==> config.mk <==
export PLATFORM = asap7
export DESIGN_NAME = wb_io_bridge
export DESIGN_NICKNAME = d
export VERILOG_FILES = /design/src/rtl/wb_io_bridge_pkg.sv /design/src/rtl/wb_io_bridge_edge.sv /design/src/rtl/wb_io_bridge.sv
export SDC_FILE = /design/constraint.sdc
export NUM_CORES = 1
export LEC_CHECK = 0
export BUFFER_PORTS_ARGS = -buffer_cell BUFx2_ASAP7_75t_R
export CAP_MARGIN = 20
export CORE_MARGIN = 1
export CORE_UTILIZATION = 55
export CORNER = TC
export DETAILED_ROUTE_END_ITERATION = 12
export GPL_TIMING_DRIVEN = 1
export PLACE_DENSITY = 0.84
export SKIP_CTS_REPAIR_TIMING = 1
export SLEW_MARGIN = 15
export SYNTH_ARGS = -nofsm -noshare
export SYNTH_HDL_FRONTEND = slang
export SYNTH_HIERARCHICAL = 1
export SYNTH_MINIMUM_KEEP_SIZE = 0
export SYNTH_SLANG_ARGS = --single-unit
==> constraint.sdc <==
# times in ps, capacitances in fF
create_clock -name wb_clk_i -period 550 [get_ports wb_clk_i]
set_input_delay 110 -clock wb_clk_i [delete_from_list [all_inputs] [get_ports wb_clk_i]]
set_output_delay 110 -clock wb_clk_i [all_outputs]
set_load 0.5 [all_outputs]
==> src/rtl/wb_io_bridge_pkg.sv <==
// Shared definitions for the Wishbone IO bridge: register offsets,
// MODE bit layout, address window mask and byte-lane helpers.
package wb_io_bridge_pkg;

   localparam logic [7:0] REG_OUT      = 8'h00;
   localparam logic [7:0] REG_OEB      = 8'h04;
   localparam logic [7:0] REG_IN       = 8'h08;
   localparam logic [7:0] REG_IRQ_EN   = 8'h0C;
   localparam logic [7:0] REG_STATUS   = 8'h10;
   localparam logic [7:0] REG_EDGE_SEL = 8'h14;
   localparam logic [7:0] REG_MODE     = 8'h18;

   localparam int MODE_LA_BIT = 0;

   // Upper 24 address bits select the 256-byte window
   localparam logic [31:0] WIN_MASK = 32'hFFFF_FF00;

   // Expand the four byte selects into a 32-bit bit mask
   function automatic logic [31:0] byte_mask(input logic [3:0] sel);
      return {{8{sel[3]}}, {8{sel[2]}}, {8{sel[1]}}, {8{sel[0]}}};
   endfunction

   // Replace only the selected byte lanes of old_val with new_val
   function automatic logic [31:0] merge_bytes(input logic [31:0] old_val,
                                               input logic [31:0] new_val,
                                               input logic [3:0]  sel);
      logic [31:0] m;
      m = byte_mask(sel);
      return (old_val & ~m) | (new_val & m);
   endfunction

endpackage

==> src/rtl/wb_io_bridge_edge.sv <==
// Per-channel input conditioning: two-flop synchroniser, one history
// flop, and the rising/falling edge comparison selected per channel.
module io_edge_detect #(
   parameter int NCH = 16
) (
   input  logic           clk,
   input  logic           rst,
   input  logic [NCH-1:0] pin,
   input  logic [NCH-1:0] edge_sel,
   output logic [NCH-1:0] sync,
   output logic [NCH-1:0] edge_pulse
);

   logic [NCH-1:0] meta_r;
   logic [NCH-1:0] sync_r;
   logic [NCH-1:0] hist_r;

   // Synchronise asynchronous pad inputs and keep one cycle of history
   always_ff @(posedge clk or posedge rst) begin
      if (rst) begin
         meta_r <= {NCH{1'b0}};
         sync_r <= {NCH{1'b0}};
         hist_r <= {NCH{1'b0}};
      end else begin
         meta_r <= pin;
         sync_r <= meta_r;
         hist_r <= sync_r;
      end
   end

   assign sync = sync_r;
   // A change whose new level differs from edge_sel: rising when sel=0, falling when sel=1.
   // edge_sel is not part of the history, so reprogramming it never fakes an edge.
   assign edge_pulse = (sync_r ^ hist_r) & (sync_r ^ edge_sel);

endmodule

==> src/rtl/wb_io_bridge.sv <==
// Wishbone-controlled IO bridge: programmable pad outputs/enables,
// synchronised inputs with edge interrupts, and per-channel LA override.
module wb_io_bridge
   import wb_io_bridge_pkg::*;
#(
   parameter int          NCH       = 16,
   parameter int          IRQ_LINES = 3,
   parameter logic [31:0] BASE_ADDR = 32'h3000_0000
) (
   input  logic                 wb_clk_i,
   input  logic                 wb_rst_i,
   input  logic                 wbs_cyc_i,
   input  logic                 wbs_stb_i,
   input  logic                 wbs_we_i,
   input  logic [3:0]           wbs_sel_i,
   input  logic [31:0]          wbs_adr_i,
   input  logic [31:0]          wbs_dat_i,
   output logic [31:0]          wbs_dat_o,
   output logic                 wbs_ack_o,
   input  logic [NCH-1:0]       io_in,
   output logic [NCH-1:0]       io_out,
   output logic [NCH-1:0]       io_oeb,
   input  logic [2*NCH-1:0]     la_data_in,
   input  logic [NCH-1:0]       la_oenb,
   output logic [NCH-1:0]       la_data_out,
   output logic [IRQ_LINES-1:0] user_irq
);

   logic [NCH-1:0]       out_r, oeb_r, irq_en_r, status_r, edge_sel_r;
   logic                 mode_r;
   logic                 ack_r;
   logic [31:0]          dat_r;
   logic [IRQ_LINES-1:0] irq_r;

   logic [NCH-1:0]       sync_s, edge_s, clr_s;
   logic                 hit_s, wr_s;
   logic [7:0]           off_s;
   logic [31:0]          out_p_s, oeb_p_s, en_p_s, st_p_s, es_p_s, in_p_s, mode_p_s;
   logic [31:0]          out_m_s, oeb_m_s, en_m_s, es_m_s, mode_m_s, clr_m_s;
   logic [31:0]          rdata_s;
   logic [IRQ_LINES-1:0] irq_s;
   logic                 unused_bits_s;

   io_edge_detect #(.NCH(NCH)) u_edge (
      .clk        (wb_clk_i),
      .rst        (wb_rst_i),
      .pin        (io_in),
      .edge_sel   (edge_sel_r),
      .sync       (sync_s),
      .edge_pulse (edge_s)
   );

   // The !ack term forces a dead cycle between back-to-back transfers
   assign hit_s = wbs_cyc_i & wbs_stb_i & ~ack_r &
                  ((wbs_adr_i & WIN_MASK) == (BASE_ADDR & WIN_MASK));
   assign wr_s  = hit_s & wbs_we_i;
   assign off_s = wbs_adr_i[7:0];

   // Zero-extend registers to bus width and form byte-merged write values
   always_comb begin
      out_p_s  = 32'h0;
      oeb_p_s  = 32'h0;
      en_p_s   = 32'h0;
      st_p_s   = 32'h0;
      es_p_s   = 32'h0;
      in_p_s   = 32'h0;
      mode_p_s = 32'h0;
      out_p_s[NCH-1:0]      = out_r;
      oeb_p_s[NCH-1:0]      = oeb_r;
      en_p_s[NCH-1:0]       = irq_en_r;
      st_p_s[NCH-1:0]       = status_r;
      es_p_s[NCH-1:0]       = edge_sel_r;
      in_p_s[NCH-1:0]       = sync_s;
      mode_p_s[MODE_LA_BIT] = mode_r;
      out_m_s  = merge_bytes(out_p_s, wbs_dat_i, wbs_sel_i);
      oeb_m_s  = merge_bytes(oeb_p_s, wbs_dat_i, wbs_sel_i);
      en_m_s   = merge_bytes(en_p_s, wbs_dat_i, wbs_sel_i);
      es_m_s   = merge_bytes(es_p_s, wbs_dat_i, wbs_sel_i);
      mode_m_s = merge_bytes(mode_p_s, wbs_dat_i, wbs_sel_i);
      if (wr_s && (off_s == REG_STATUS)) begin
         clr_m_s = wbs_dat_i & byte_mask(wbs_sel_i);
      end else begin
         clr_m_s = 32'h0;
      end
      clr_s = clr_m_s[NCH-1:0];
   end

   // Bits above NCH are discarded on write
   assign unused_bits_s = ^{out_m_s, oeb_m_s, en_m_s, es_m_s, mode_m_s, clr_m_s};

   // Read data selection by word offset
   always_comb begin
      case (off_s)
         REG_OUT:      rdata_s = out_p_s;
         REG_OEB:      rdata_s = oeb_p_s;
         REG_IN:       rdata_s = in_p_s;
         REG_IRQ_EN:   rdata_s = en_p_s;
         REG_STATUS:   rdata_s = st_p_s;
         REG_EDGE_SEL: rdata_s = es_p_s;
         REG_MODE:     rdata_s = mode_p_s;
         default:      rdata_s = 32'h0;
      endcase
   end

   // Control registers; STATUS sets on edges, with set taking priority over W1C
   always_ff @(posedge wb_clk_i or posedge wb_rst_i) begin
      if (wb_rst_i) begin
         out_r      <= {NCH{1'b0}};
         oeb_r      <= {NCH{1'b1}};
         irq_en_r   <= {NCH{1'b0}};
         status_r   <= {NCH{1'b0}};
         edge_sel_r <= {NCH{1'b0}};
         mode_r     <= 1'b0;
      end else begin
         if (wr_s) begin
            case (off_s)
               REG_OUT:      out_r      <= out_m_s[NCH-1:0];
               REG_OEB:      oeb_r      <= oeb_m_s[NCH-1:0];
               REG_IRQ_EN:   irq_en_r   <= en_m_s[NCH-1:0];
               REG_EDGE_SEL: edge_sel_r <= es_m_s[NCH-1:0];
               REG_MODE:     mode_r     <= mode_m_s[MODE_LA_BIT];
               default:      mode_r     <= mode_r;
            endcase
         end
         status_r <= (status_r & ~clr_s) | edge_s;
      end
   end

   // Single-cycle ack with registered read data, zero outside ack
   always_ff @(posedge wb_clk_i or posedge wb_rst_i) begin
      if (wb_rst_i) begin
         ack_r <= 1'b0;
         dat_r <= 32'h0;
      end else if (hit_s) begin
         ack_r <= 1'b1;
         dat_r <= rdata_s;
      end else begin
         ack_r <= 1'b0;
         dat_r <= 32'h0;
      end
   end

   // Fold enabled status bits onto interrupt lines by channel index modulo IRQ_LINES
   always_comb begin
      irq_s = {IRQ_LINES{1'b0}};
      for (int i = 0; i < NCH; i++) begin
         irq_s[i % IRQ_LINES] = irq_s[i % IRQ_LINES] | (status_r[i] & irq_en_r[i]);
      end
   end

   // Register the interrupt lines
   always_ff @(posedge wb_clk_i or posedge wb_rst_i) begin
      if (wb_rst_i) begin
         irq_r <= {IRQ_LINES{1'b0}};
      end else begin
         irq_r <= irq_s;
      end
   end

   // Pad mux: LA takes a channel when override mode is on and its oenb is low
   always_comb begin
      io_out = out_r;
      io_oeb = oeb_r;
      for (int i = 0; i < NCH; i++) begin
         if (mode_r && !la_oenb[i]) begin
            io_out[i] = la_data_in[i];
            io_oeb[i] = la_data_in[NCH+i];
         end else begin
            io_out[i] = out_r[i];
            io_oeb[i] = oeb_r[i];
         end
      end
   end

   assign la_data_out = sync_s;
   assign wbs_dat_o   = dat_r;
   assign wbs_ack_o   = ack_r;
   assign user_irq    = irq_r;

endmodule

Word level (Yosys, flattened, before mapping)
Cells that the tools add are included.
{"block": "totals", "register_bits": 165, "out_inout_bits": 84, "in_bits": 137}
{"block": "classes", "n_reduce_logical": 39, "n_bitwise": 52, "eq_ne": 7, "mux": 36}
{"operator": "bitwise AND 16 bit", "n": 7}
{"operator": "one-hot mux 16 bit (7 select lines)", "n": 1}
{"operator": "OR 16 bit", "n": 5}
{"operator": "2-to-1 mux 1 bit", "n": 33}
{"operator": "2-to-1 mux 32 bit", "n": 1}
{"operator": "inverter 16 bit", "n": 2}
{"operator": "bitwise XOR 16 bit", "n": 2}
{"operator": "== test 24 x 22 -> 1 bit (second input constant)", "n": 1}
{"operator": "== test 8 x 5 -> 1 bit (second input constant)", "n": 3}
{"operator": "bitwise AND 1 bit", "n": 21}
{"operator": "logical AND 1 bit", "n": 17}
{"operator": "== test 8 x 4 -> 1 bit (second input constant)", "n": 2}
{"operator": "zero test 1 bit", "n": 16}
{"operator": "2-to-1 mux 16 bit", "n": 1}
{"operator": "OR 1 bit", "n": 14}
{"operator": "AND reduction 2 bit", "n": 5}
{"operator": "== test 8 x 3 -> 1 bit (second input constant)", "n": 1}
{"operator": "zero test 8 bit", "n": 1}
{"operator": "inverter 1 bit", "n": 1}

Longest topological paths before layout
Gate-level depths: netlist of the first run.
{"block": "logic_depth", "ltp_word": 9, "mapped_depth": 7, "ltp_nobuf": 5}

Hierarchy
The synthesis of the first run kept the hierarchy.
{"module": "wb_io_bridge", "n_inst": 1, "area_per_inst_um2": 86.299, "cells_each": 619, "seq_area_each_um2": 38.287}
{"module": "io_edge_detect", "n_inst": 1, "area_per_inst_um2": 25.748, "cells_each": 146, "seq_area_each_um2": 18.196}

Worst setup path before layout of the first run
Ideal clock, no wire load.
{"block": "synth_timing", "path_kind": "input-to-reg", "from": "input wbs_adr_i[19]", "to": "register dat_r[0] (netlist: wbs_dat_o[0])", "t_required_ps": 527.7, "arrival_time_ps": 337.2, "slack_ps": 190.6, "setup_ps": 22.3, "path_stages": 7, "path_cell_list": "OR4x1 > OR3x1 > OR4x2 > OR3x1 > BUFx6f > BUFx12f > AOI21x1"}
{"block": "synth_between", "elab_chain_cells": 3}
{"element": "from (decl)", "line_no": "wb_io_bridge.sv:16", "rtl": "input logic [31:0] wbs_adr_i,"}
{"element": "== test 24 x 22 -> 1 bit", "line_no": "wb_io_bridge.sv:55", "rtl": "((wbs_adr_i & WIN_MASK) == (BASE_ADDR & WIN_MASK));"}
{"element": "bitwise AND 1 bit", "line_no": "wb_io_bridge.sv:54", "rtl": "assign hit_s = wbs_cyc_i & wbs_stb_i & ~ack_r &"}
{"element": "2-to-1 mux 32 bit", "line_no": "wb_io_bridge.sv:134", "rtl": "end else if (hit_s) begin"}
{"element": "to (signal assigned)", "line_no": "wb_io_bridge.sv:136", "rtl": "dat_r <= rdata_s;"}
{"element": "to (decl)", "line_no": "wb_io_bridge.sv:32", "rtl": "logic [31:0] dat_r;"}
No other way between the ends.
A chain may end at the register's enable or synchronous reset.

Final worst setup path of the first run
{"block": "layout_timing", "from": "register mode_r", "to": "output io_out[2]"}
{"block": "layout_between", "elab_chain_cells": 2}
{"element": "from (decl)", "line_no": "wb_io_bridge.sv:30", "rtl": "logic mode_r;"}
{"element": "from (signal assigned)", "line_no": "wb_io_bridge.sv:121", "rtl": "REG_MODE: mode_r <= mode_m_s[MODE_LA_BIT];"}
{"element": "from (signal assigned)", "line_no": "wb_io_bridge.sv:122", "rtl": "default: mode_r <= mode_r;"}
{"element": "logical AND 1 bit", "line_no": "wb_io_bridge.sv:165", "rtl": "if (mode_r && !la_oenb[i]) begin"}
{"element": "2-to-1 mux 1 bit", "line_no": "wb_io_bridge.sv:165"}
{"element": "to (decl)", "line_no": "wb_io_bridge.sv:21", "rtl": "output logic [NCH-1:0] io_out,"}
No other way between the ends.

==> impl_metrics.py, run 1 <==
metrics = {
    "power_and_ir_drop": {
        "power_switching_w": 0.000168,
        "comb_power_share": 0.100,
        "power_density_mw_per_mm2": 4480,
        "p_leak_nw": 107,
        "p_total_w": 0.000616,
        "seqPwrFrac": 0.423,
        "swShare": 0.273,
        "ir_worst_vdd_v": 0.00201,
        "internal_power_w": 0.000448,
        "p_clk_frac": 0.477,
    },
    "grt": {
        "grt_pass1_wl_mm": 3.96,
        "first_global_vias": 7834,
        "grt_usage": 0.119,
        "grt_overflow_total": 0,
        "grt_max_degree": 64,
    },
    "sta": {
        "clock_skew_ps": 6.25,
        "rsz0062_at_grt": "false",
        "setup_viol": 0,
        "fin_crit_ps": 426,
        "timing.setup.tns_ps": 0,
        "max_slew_margin": 0.161,
        "clock.fmax_mhz": 2350,
        "worstMarginPinSlew_ps": 269,
        "slew_violations": 0,
        "fin_crit_sh": 0.774,
        "hold_viol_final": 0,
    },
    "critical_path": {
        "cp_top_family": "flip-flops",
        "crit_slowest_cell": "DFFASRHQNx1",
        "r2r-end": "status_r[11]",
        "startpoint": "mode_r",
        "critPathKind": "reg -> out",
        "r2r_slack_ps": 220,
        "endpoint_kind": "output pin",
        "cp-start-kind": "register",
        "required_ps": 440,
        "crit_path_max_fanout": 18,
        "critPathArrivalTime_ps": 316,
        "crit_buf_inv": 1,
        "cp.depth": 4,
        "path_cells": "OR2x2, NAND2x1, OA21x2, BUFx2",
        "r2r_cells": 6,
        "r2r-start": "wbs_ack_o",
        "cp-endpoint": "io_out[2]",
        "critPathMaxStageDelay_ps": 127,
    },
    "cells_and_area": {
        "syn_to_final_growth_pct": 22.6,
        "final_common_cell": "BUFx2",
        "diodes": 0,
        "drive_gt1_frac": 0.358,
        "layout_common_cells": "BUFx2, DFFASRHQNx1, TIEHIx1",
        "nets": 1231,
    },
    "floorplanning": {
        "core_um2": 199,
        "die_h_um": 16.3,
        "fp.dieW_um": 16.3,
        "initial_core_util": 0.562,
        "die-area_um2": 265,
        "std_cell_rows": 52,
        "io_pins": 221,
    },
    "clocking": {
        "cts_htree_levels": 4,
        "cts.clk_slew.worst_paths_ps": 18,
        "clk_latency_ps": 86,
        "cts_tree": "built",
        "root_buffer": "BUFx4",
        "cts_sinks": 149,
        "cts-buffers-inserted": 17,
        "clk_path_buf_depth": 2,
    },
    "logic_synthesis": {
        "synthCells": 765,
        "avgSynthCellArea_um2": 0.146,
        "ys_seq_area_frac": 0.504,
        "synth_ff_type": "DFFASRHQNx1",
        "synthesis.area_um2": 112,
        "ys_seq_elements": 149,
        "ys_warn_count": 33,
        "netlist_top_cells_area": "DFFASRHQNx1, OA21x2, INVx1",
        "synth_top_area_share": 0.504,
        "yosysTopAreaCell": "DFFASRHQNx1",
        "yosysUniqueCellTypes": 30,
        "synthArstFlopShare": 1.00,
    },
    "outcome": {
        "status": "completed",
    },
    "route": {
        "wl_mm": 2.58,
        "drt_iter0_drc": 185,
        "wl_per_cell_um": 2.13,
        "m2Wirelength_um": 802,
        "maxUsedRoutingLayer": "M5",
        "vias": 8440,
        "drcViolationCount": 0,
        "via_per_inst": 6.97,
        "ant_nets": 0,
        "drtPass1Iterations": 6,
        "m3WireLength_mm": 1.26,
        "m4_length_um": 392,
    },
    "placement": {
        "hpwl_mm": 1.88,
        "portBuffers": 186,
        "routabilityCongestion": 0.584,
    },
    "flow_run": {
        "maxCapViolCount": 0,
    },
    "min_path": {
        "hold_class": "in -> reg",
    },
}
layout make-up:
class                   count  area, µm²
clock buffers              22       4.23
fillers                  1081       62.0
clock inverters            10      0.831
well taps                 104       3.03
tie cells                 165       7.22
repair buffers            199       14.8
flip-flops and latches    149       56.5
multi-input cells         408       43.4
inverters                 154       7.48
cells in the mapped netlist, types with 3 or more instances:
cell type and count:
AND2x2 4, AND3x1 26, AND4x1 4, AND5x1 3, AO21x1 15, AO21x2 8, AO22x1 3, AOI21x1 42
BUFx12f 3, BUFx2 38, BUFx3 7, BUFx6f 3, DFFASRHQNx1 149, INVx1 138, INVx4 16, NAND2x1 53
OA21x2 70, OA222x2 33, OA22x2 3, OAI21x1 49, OR2x2 25, OR3x1 44, OR4x1 15, OR4x2 3
OR5x1 3
stage by stage:
stage	instance area (µm²)	setup WS, ps	utilization	hold slack (ps)	std cells
after CTS	137	122	0.689	24.3	1211
after global placement	132	118	0.664	46.6	1179
after detailed placement	132	118	0.664	47.2	1179
after global routing	137	112	0.689	20.7	1211
final	137	124	0.689	23.9	1211
after floorplan	119	29.0	-	46.6	927
kinds of logic after synthesis:
logic type / Yosys count / share of synthesized area
flip-flops: 149 / 0.504
buffers and inverters: 205 / 0.107
other: 3 / 0.00117
AND/OR/NAND/NOR: 184 / 0.150
AO/OA/AOI/OAI: 224 / 0.237
sequential cells by signal, summed over array words and instances (netlist names):
name           flops
wbs_ack_o          1
u_edge/hist_r     16
edge_sel_r        16
status_r          16
user_irq           3
out_r             16
oeb_r             16
u_edge/meta_r     16
u_edge/sync       16
irq_en_r          16
wbs_dat_o         16
mode_r             1
worst min-delay path by stage:
| stage | startpoint | end | slack, ps | cells after the start |
|---|---|---|---|---|
| 2_1_floorplan | u_edge/meta_r[0] | u_edge/sync[0] | 47 | 1 |
| 3_3_place_gp | u_edge/meta_r[9] | u_edge/sync[9] | 47 | 1 |
| 3_5_place_dp | u_edge/meta_r[9] | u_edge/sync[9] | 47 | 1 |
| 4_1_cts | io_in[13] | u_edge/meta_r[13] | 24 | 1 |
| 5_1_grt | io_in[8] | u_edge/meta_r[8] | 21 | 1 |
| 6_report | io_in[13] | u_edge/meta_r[13] | 24 | 1 |
metal layers:
| metal | vias up | track usage |
|---|---|---|
| M7 | - | 0 |
| M6 | 0 | 0 |
| M5 | 0 | 0.0391 |
| M4 | 140 | 0.0467 |
| M3 | 800 | 0.236 |
| M2 | 4445 | 0.262 |
| M1 | 3055 | - |
power groups by stage:
stage | clock, W | combinational [W] | sequential, W
4_1_cts | 0.000294 | 0.0000613 | 0.000261
3_3_place_gp | 0 | 0.0000605 | 0.000266
5_1_grt | 0.000305 | 0.0000655 | 0.000261
6_report | 0.000294 | 0.0000617 | 0.000260
2_1_floorplan | 0 | 0.0000355 | 0.000267
3_5_place_dp | 0 | 0.0000611 | 0.000266
(Power assumes the default switching activity.)
==> run 2, diff against run 1 <==
--- a/config.mk
+++ b/config.mk
@@ -8,11 +8,11 @@
 export BUFFER_PORTS_ARGS = -buffer_cell BUFx2_ASAP7_75t_R
 export CAP_MARGIN = 20
 export CORE_MARGIN = 1
-export CORE_UTILIZATION = 55
+export CORE_UTILIZATION = 49
 export CORNER = TC
 export DETAILED_ROUTE_END_ITERATION = 12
 export GPL_TIMING_DRIVEN = 1
-export PLACE_DENSITY = 0.84
+export PLACE_DENSITY = 0.79
 export SKIP_CTS_REPAIR_TIMING = 1
 export SLEW_MARGIN = 15
 export SYNTH_ARGS = -nofsm -noshare
==> constraint.sdc (replaced) <==
# times in ps, capacitances in fF
create_clock -name wb_clk_i -period 355 [get_ports wb_clk_i]
set_input_delay 71 -clock wb_clk_i [delete_from_list [all_inputs] [get_ports wb_clk_i]]
set_output_delay 71 -clock wb_clk_i [all_outputs]
set_load 0.5 [all_outputs]
==> run 2 against run 1 <==
  * Sequential share of layout area decreased by 1.2 points
  * Clock skew decreased by 0.46 ps
  * Hold slack got worse by 19 ps
  * Combinational power increased by 64%
  * Critical path depth increased by 1
  * Via count increased by 2.8%
  * Cell count increased by 3.9%
  * Routed wire length increased by 3.0%
  * Setup slack got worse by 120 ps
  * Power increased by 55%
==> impl_metrics.py, run 2 (synthesized netlist as in run 1, its figures left out) <==
metrics = {
    "outcome": {
        "status": "completed",
    },
    "clocking": {
        "clk_latency_ps": 86,
        "cts_sinks": 149,
        "cts.clk_slew.worst_paths_ps": 16,
        "cts_tree": "built",
        "root_buffer": "BUFx4",
        "cts_htree_levels": 4,
        "cts-buffers-inserted": 17,
        "clk_path_buf_depth": 2,
    },
    "floorplanning": {
        "die_h_um": 17.1,
        "die-area_um2": 293,
        "std_cell_rows": 55,
        "core_um2": 224,
        "fp.dieW_um": 17.1,
        "initial_core_util": 0.501,
        "io_pins": 221,
    },
    "route": {
        "vias": 8678,
        "drtPass1Iterations": 3,
        "via_per_inst": 6.90,
        "drt_iter0_drc": 194,
        "wl_mm": 2.66,
        "ant_nets": 0,
        "wl_per_cell_um": 2.11,
        "drcViolationCount": 0,
    },
    "sta": {
        "fin_crit_ps": 347,
        "rsz0062_at_grt": "true",
        "hold_viol_final": 0,
        "clock_skew_ps": 5.80,
        "setup_viol": 0,
        "fin_crit_sh": 0.977,
        "whs_ps": 4.75,
        "worstMarginPinSlew_ps": 204,
        "clock.fmax_mhz": 2880,
        "max_slew_margin": 0.364,
        "slew_violations": 0,
    },
    "grt": {
        "grt_usage": 0.110,
        "grt_max_degree": 102,
        "grt_overflow_total": 0,
        "grt_pass1_wl_mm": 4.15,
        "first_global_vias": 8039,
    },
    "critical_path": {
        "critPathMaxStageDelay_ps": 67,
        "path_cells": "BUFx3, OR2x2, NAND2x1, OA21x2, BUFx2",
        "critPathKind": "reg -> out",
        "endpoint_kind": "output pin",
        "crit_slowest_cell": "DFFASRHQNx1",
        "crit_path_max_fanout": 7,
        "critPathArrivalTime_ps": 276,
        "required_ps": 284,
        "cp-start-kind": "register",
        "r2r_cells": 6,
    },
    "placement": {
        "dpl_cell_area_um2": 134,
        "hpwl_mm": 1.94,
        "portBuffers": 186,
        "routabilityCongestion": 0.572,
        "dp.cells": 1196,
    },
    "cells_and_area": {
        "diodes": 0,
        "layout_common_cells": "BUFx2, DFFASRHQNx1, TIEHIx1",
        "nets": 1272,
        "drive_gt1_frac": 0.381,
        "instances_no_fill": 1258,
        "syn_to_final_growth_pct": 26.5,
        "design_area_um2": 142,
        "final_common_cell": "BUFx2",
    },
    "power_and_ir_drop": {
        "ir_worst_vdd_v": 0.00285,
        "p_total_w": 0.000956,
        "p_leak_nw": 114,
        "power_density_mw_per_mm2": 6750,
    },
    "min_path": {
        "hold_class": "in -> reg",
        "whs_path_depth": 2,
    },
    "flow_run": {
        "maxCapViolCount": 0,
    },
}
run 2: changes by cell type in the layout (fill, tap and decap cells not counted), sizes merged:
cell,change
BUF,+39
CKINVDC,+2
run 2: cell type report:
type | instances | area (µm²)
inverters | 154 | 7.48
clock inverters | 12 | 1.56
multi-input cells | 408 | 43.4
flip-flops and latches | 149 | 56.5
fillers | 1216 | 82.0
well taps | 110 | 3.21
tie cells | 165 | 7.22
repair buffers | 240 | 18.6
clock buffers | 20 | 3.82
run 2: worst max-delay path: cells and delay by family (launching register included):
family          cells  cell delay [ps]
buf+inv             2               53
compound gates      1               25
simple gates        2               45
flops               1               67
run 2: worst paths after layout:
path,start,to,slack [ps]
hold reg to reg,u_edge/meta_r[11],u_edge/sync[11],41
max in group asynchronous,wb_rst_i,oeb_r[15],217
hold / removal,io_in[10],u_edge/meta_r[10],5
setup reg to reg,wbs_ack_o,wbs_dat_o[2],65
setup / recovery,mode_r,io_oeb[8],8
min in group asynchronous,wb_rst_i,u_edge/meta_r[4],14
run 2: power by group:
part           total (W)  switching, W  internal [W]
combinational   0.000101     0.0000562     0.0000452
sequential      0.000403    0.00000676      0.000396
clock           0.000451      0.000212      0.000239
run 2: routing by layer:
metal	track usage	vias up	wire, µm
M1	-	3137	-
M2	0.249	4648	861
M3	0.215	754	1290
M4	0.0396	139	376
M5	0.0396	0	132
M6	0	0	0
M7	0	-	0
run 2: metrics by stage:
stage	TNS, ps	utilization	setup slack (ps)
finish	0	0.633	8.13
global route	-1.20	0.633	-1.20
global placement	0	0.600	12.0
detailed placement	0	0.600	9.92
floorplan	0	-	34.6
CTS	-521	0.624	-26.1
==> run 3, diff against run 2 <==
--- a/config.mk
+++ b/config.mk
@@ -7,13 +7,14 @@
 export LEC_CHECK = 0
 export BUFFER_PORTS_ARGS = -buffer_cell BUFx2_ASAP7_75t_R
 export CAP_MARGIN = 20
-export CORE_MARGIN = 1
-export CORE_UTILIZATION = 49
+export CORE_MARGIN = 2.5
+export CORE_UTILIZATION = 55
 export CORNER = TC
 export DETAILED_ROUTE_END_ITERATION = 12
 export GPL_TIMING_DRIVEN = 1
-export PLACE_DENSITY = 0.79
+export PLACE_DENSITY = 0.84
 export SKIP_CTS_REPAIR_TIMING = 1
+export SKIP_LAST_GASP = 1
 export SLEW_MARGIN = 15
 export SYNTH_ARGS = -nofsm -noshare
 export SYNTH_HDL_FRONTEND = slang
==> constraint.sdc (replaced) <==
# times in ps, capacitances in fF
create_clock -name wb_clk_i -period 386 [get_ports wb_clk_i]
set_input_delay 77.2 -clock wb_clk_i [delete_from_list [all_inputs] [get_ports wb_clk_i]]
set_output_delay 77.2 -clock wb_clk_i [all_outputs]
set_load 0.5 [all_outputs]
==> run 3 against run 2 <==
  * Sequential power fell by 7.9%
  * Clock power fell by 11%
  * Combinational power fell by 9%
  * Register-to-register slack improved by 20 ps
  * Critical path depth did not move
  * Highest routed layer is now M6
  * Sequential share of layout area rose by 0.62 points
  * Power fell by 9.5%
  * Flip-flop and latch count did not move
  * Final area fell by 1.5%
  * Routed wire length rose by 9.3%
  * Core utilization rose by 6.6 points
==> impl_metrics.py, run 3 (synthesized netlist as in run 1, its figures left out) <==
metrics = {
    "clocking": {
        "cts_sinks": 149,
        "clk_path_buf_depth": 2,
        "root_buffer": "BUFx4",
        "cts_htree_levels": 4,
        "cts-buffers-inserted": 17,
        "clk_latency_ps": 86,
        "cts_tree": "built",
        "cts.clk_slew.worst_paths_ps": 17,
    },
    "critical_path": {
        "r2r_slack_ps": 85,
        "critPathArrivalTime_ps": 285,
        "crit_path_max_fanout": 12,
        "endpoint_kind": "output pin",
        "critPathKind": "reg -> out",
        "cp-start-kind": "register",
        "required_ps": 309,
    },
    "power_and_ir_drop": {
        "p_clk_frac": 0.465,
        "seqPwrFrac": 0.429,
        "ir_worst_vdd_v": 0.00293,
        "power_density_mw_per_mm2": 6200,
        "internal_power_w": 0.000623,
        "p_leak_nw": 111,
        "power_switching_w": 0.000242,
        "comb_power_share": 0.106,
        "swShare": 0.280,
    },
    "outcome": {
        "status": "completed",
    },
    "floorplanning": {
        "initial_core_util": 0.562,
        "fp.dieW_um": 19.3,
        "die-area_um2": 371,
        "die_h_um": 19.3,
        "std_cell_rows": 52,
        "core_um2": 199,
        "io_pins": 221,
    },
    "placement": {
        "pre_cts_ws_ps": 23.7,
        "portBuffers": 186,
        "hpwl_mm": 2.23,
        "routabilityCongestion": 0.556,
    },
    "route": {
        "drcViolationCount": 0,
        "ant_nets": 0,
        "drtPass1Iterations": 4,
        "wl_mm": 2.90,
        "wl_per_cell_um": 2.35,
        "via_per_inst": 7.02,
        "vias": 8685,
        "drt_iter0_drc": 246,
    },
    "cells_and_area": {
        "fin_util": 0.700,
        "diodes": 0,
        "final_common_cell": "BUFx2",
        "syn_to_final_growth_pct": 24.6,
        "layout_common_cells": "BUFx2, DFFASRHQNx1, TIEHIx1",
        "nets": 1257,
        "drive_gt1_frac": 0.372,
        "nFillCells": 1021,
    },
    "sta": {
        "clock_skew_ps": 6.07,
        "clock.fmax_mhz": 2760,
        "rsz0062_at_grt": "false",
        "max_slew_margin": 0.293,
        "final.setup.worst_slack_ps": 24.1,
        "setup_viol": 0,
        "slew_violations": 0,
        "hold_viol_final": 0,
        "fin_crit_ps": 362,
        "fin_crit_sh": 0.938,
        "worstMarginPinSlew_ps": 226,
    },
    "grt": {
        "grt_pass1_wl_mm": 4.29,
        "first_global_vias": 7820,
        "grt_overflow_total": 0,
        "grt_max_degree": 49,
        "grt_usage": 0.0922,
    },
    "min_path": {
        "hold_class": "in -> reg",
    },
    "flow_run": {
        "maxCapViolCount": 0,
    },
}
run 3: per-stage QoR:
stage          setup TNS (ps)  power, W  hold WS, ps  area [µm²]  std cells
6_report                    0  0.000865         7.99         140       1237
3_3_place_gp                0  0.000467         46.8         133       1187
2_1_floorplan               0  0.000430         46.6         119        927
3_5_place_dp                0  0.000468         47.4         133       1187
4_1_cts                  -200  0.000862        -8.91         138       1219
5_1_grt                     0  0.000885         3.89         140       1237
run 3: final cells by class:
type	instances	area [µm²]	share of cell area
Clock buffer	21	3.89	0.0279
Tap cell	104	3.03	0.0217
Timing Repair Buffer	225	17.1	0.123
Inverter	154	7.48	0.0536
Tie cell	165	7.22	0.0517
Multi-Input combinational cell	408	43.4	0.311
Clock inverter	11	0.919	0.00658
Sequential cell	149	56.5	0.405
run 3: path summary, 6_finish.rpt:
path / start / end / cells after the start
setup / recovery: mode_r / io_oeb[2] / 5
hold / removal: io_in[8] / u_edge/meta_r[8] / 2
setup reg to reg: wbs_ack_o / oeb_r[14] / 5
hold reg to reg: u_edge/meta_r[5] / u_edge/sync[5] / 1
max in group asynchronous: wb_rst_i / oeb_r[11] / 3
min in group asynchronous: wb_rst_i / out_r[4] / 2
run 3: power by group through the flow:
stage,sequential [W],combinational (W),clock [W]
2_1_floorplan,0.000380,0.0000505,0
3_3_place_gp,0.000379,0.0000876,0
3_5_place_dp,0.000380,0.0000887,0
4_1_cts,0.000371,0.0000889,0.000401
5_1_grt,0.000371,0.0000981,0.000416
6_report,0.000371,0.0000921,0.000402
run 3: worst max-delay path, cell delays in order, from the launching register on:
cell and delay, ps:
DFFASRHQNx1 75, BUFx6f 32, OR2x2 34, NAND2x1 13, OA21x2 23, BUFx2 17
run 3: per-layer routing:
layer  up-vias  wire (µm)  track usage
M1        3107          -            -
M2        4584        807        0.188
M3         848       1350        0.175
M4         140        535       0.0531
M5           6        206       0.0396
M6           0          1            0
M7           -          0            0
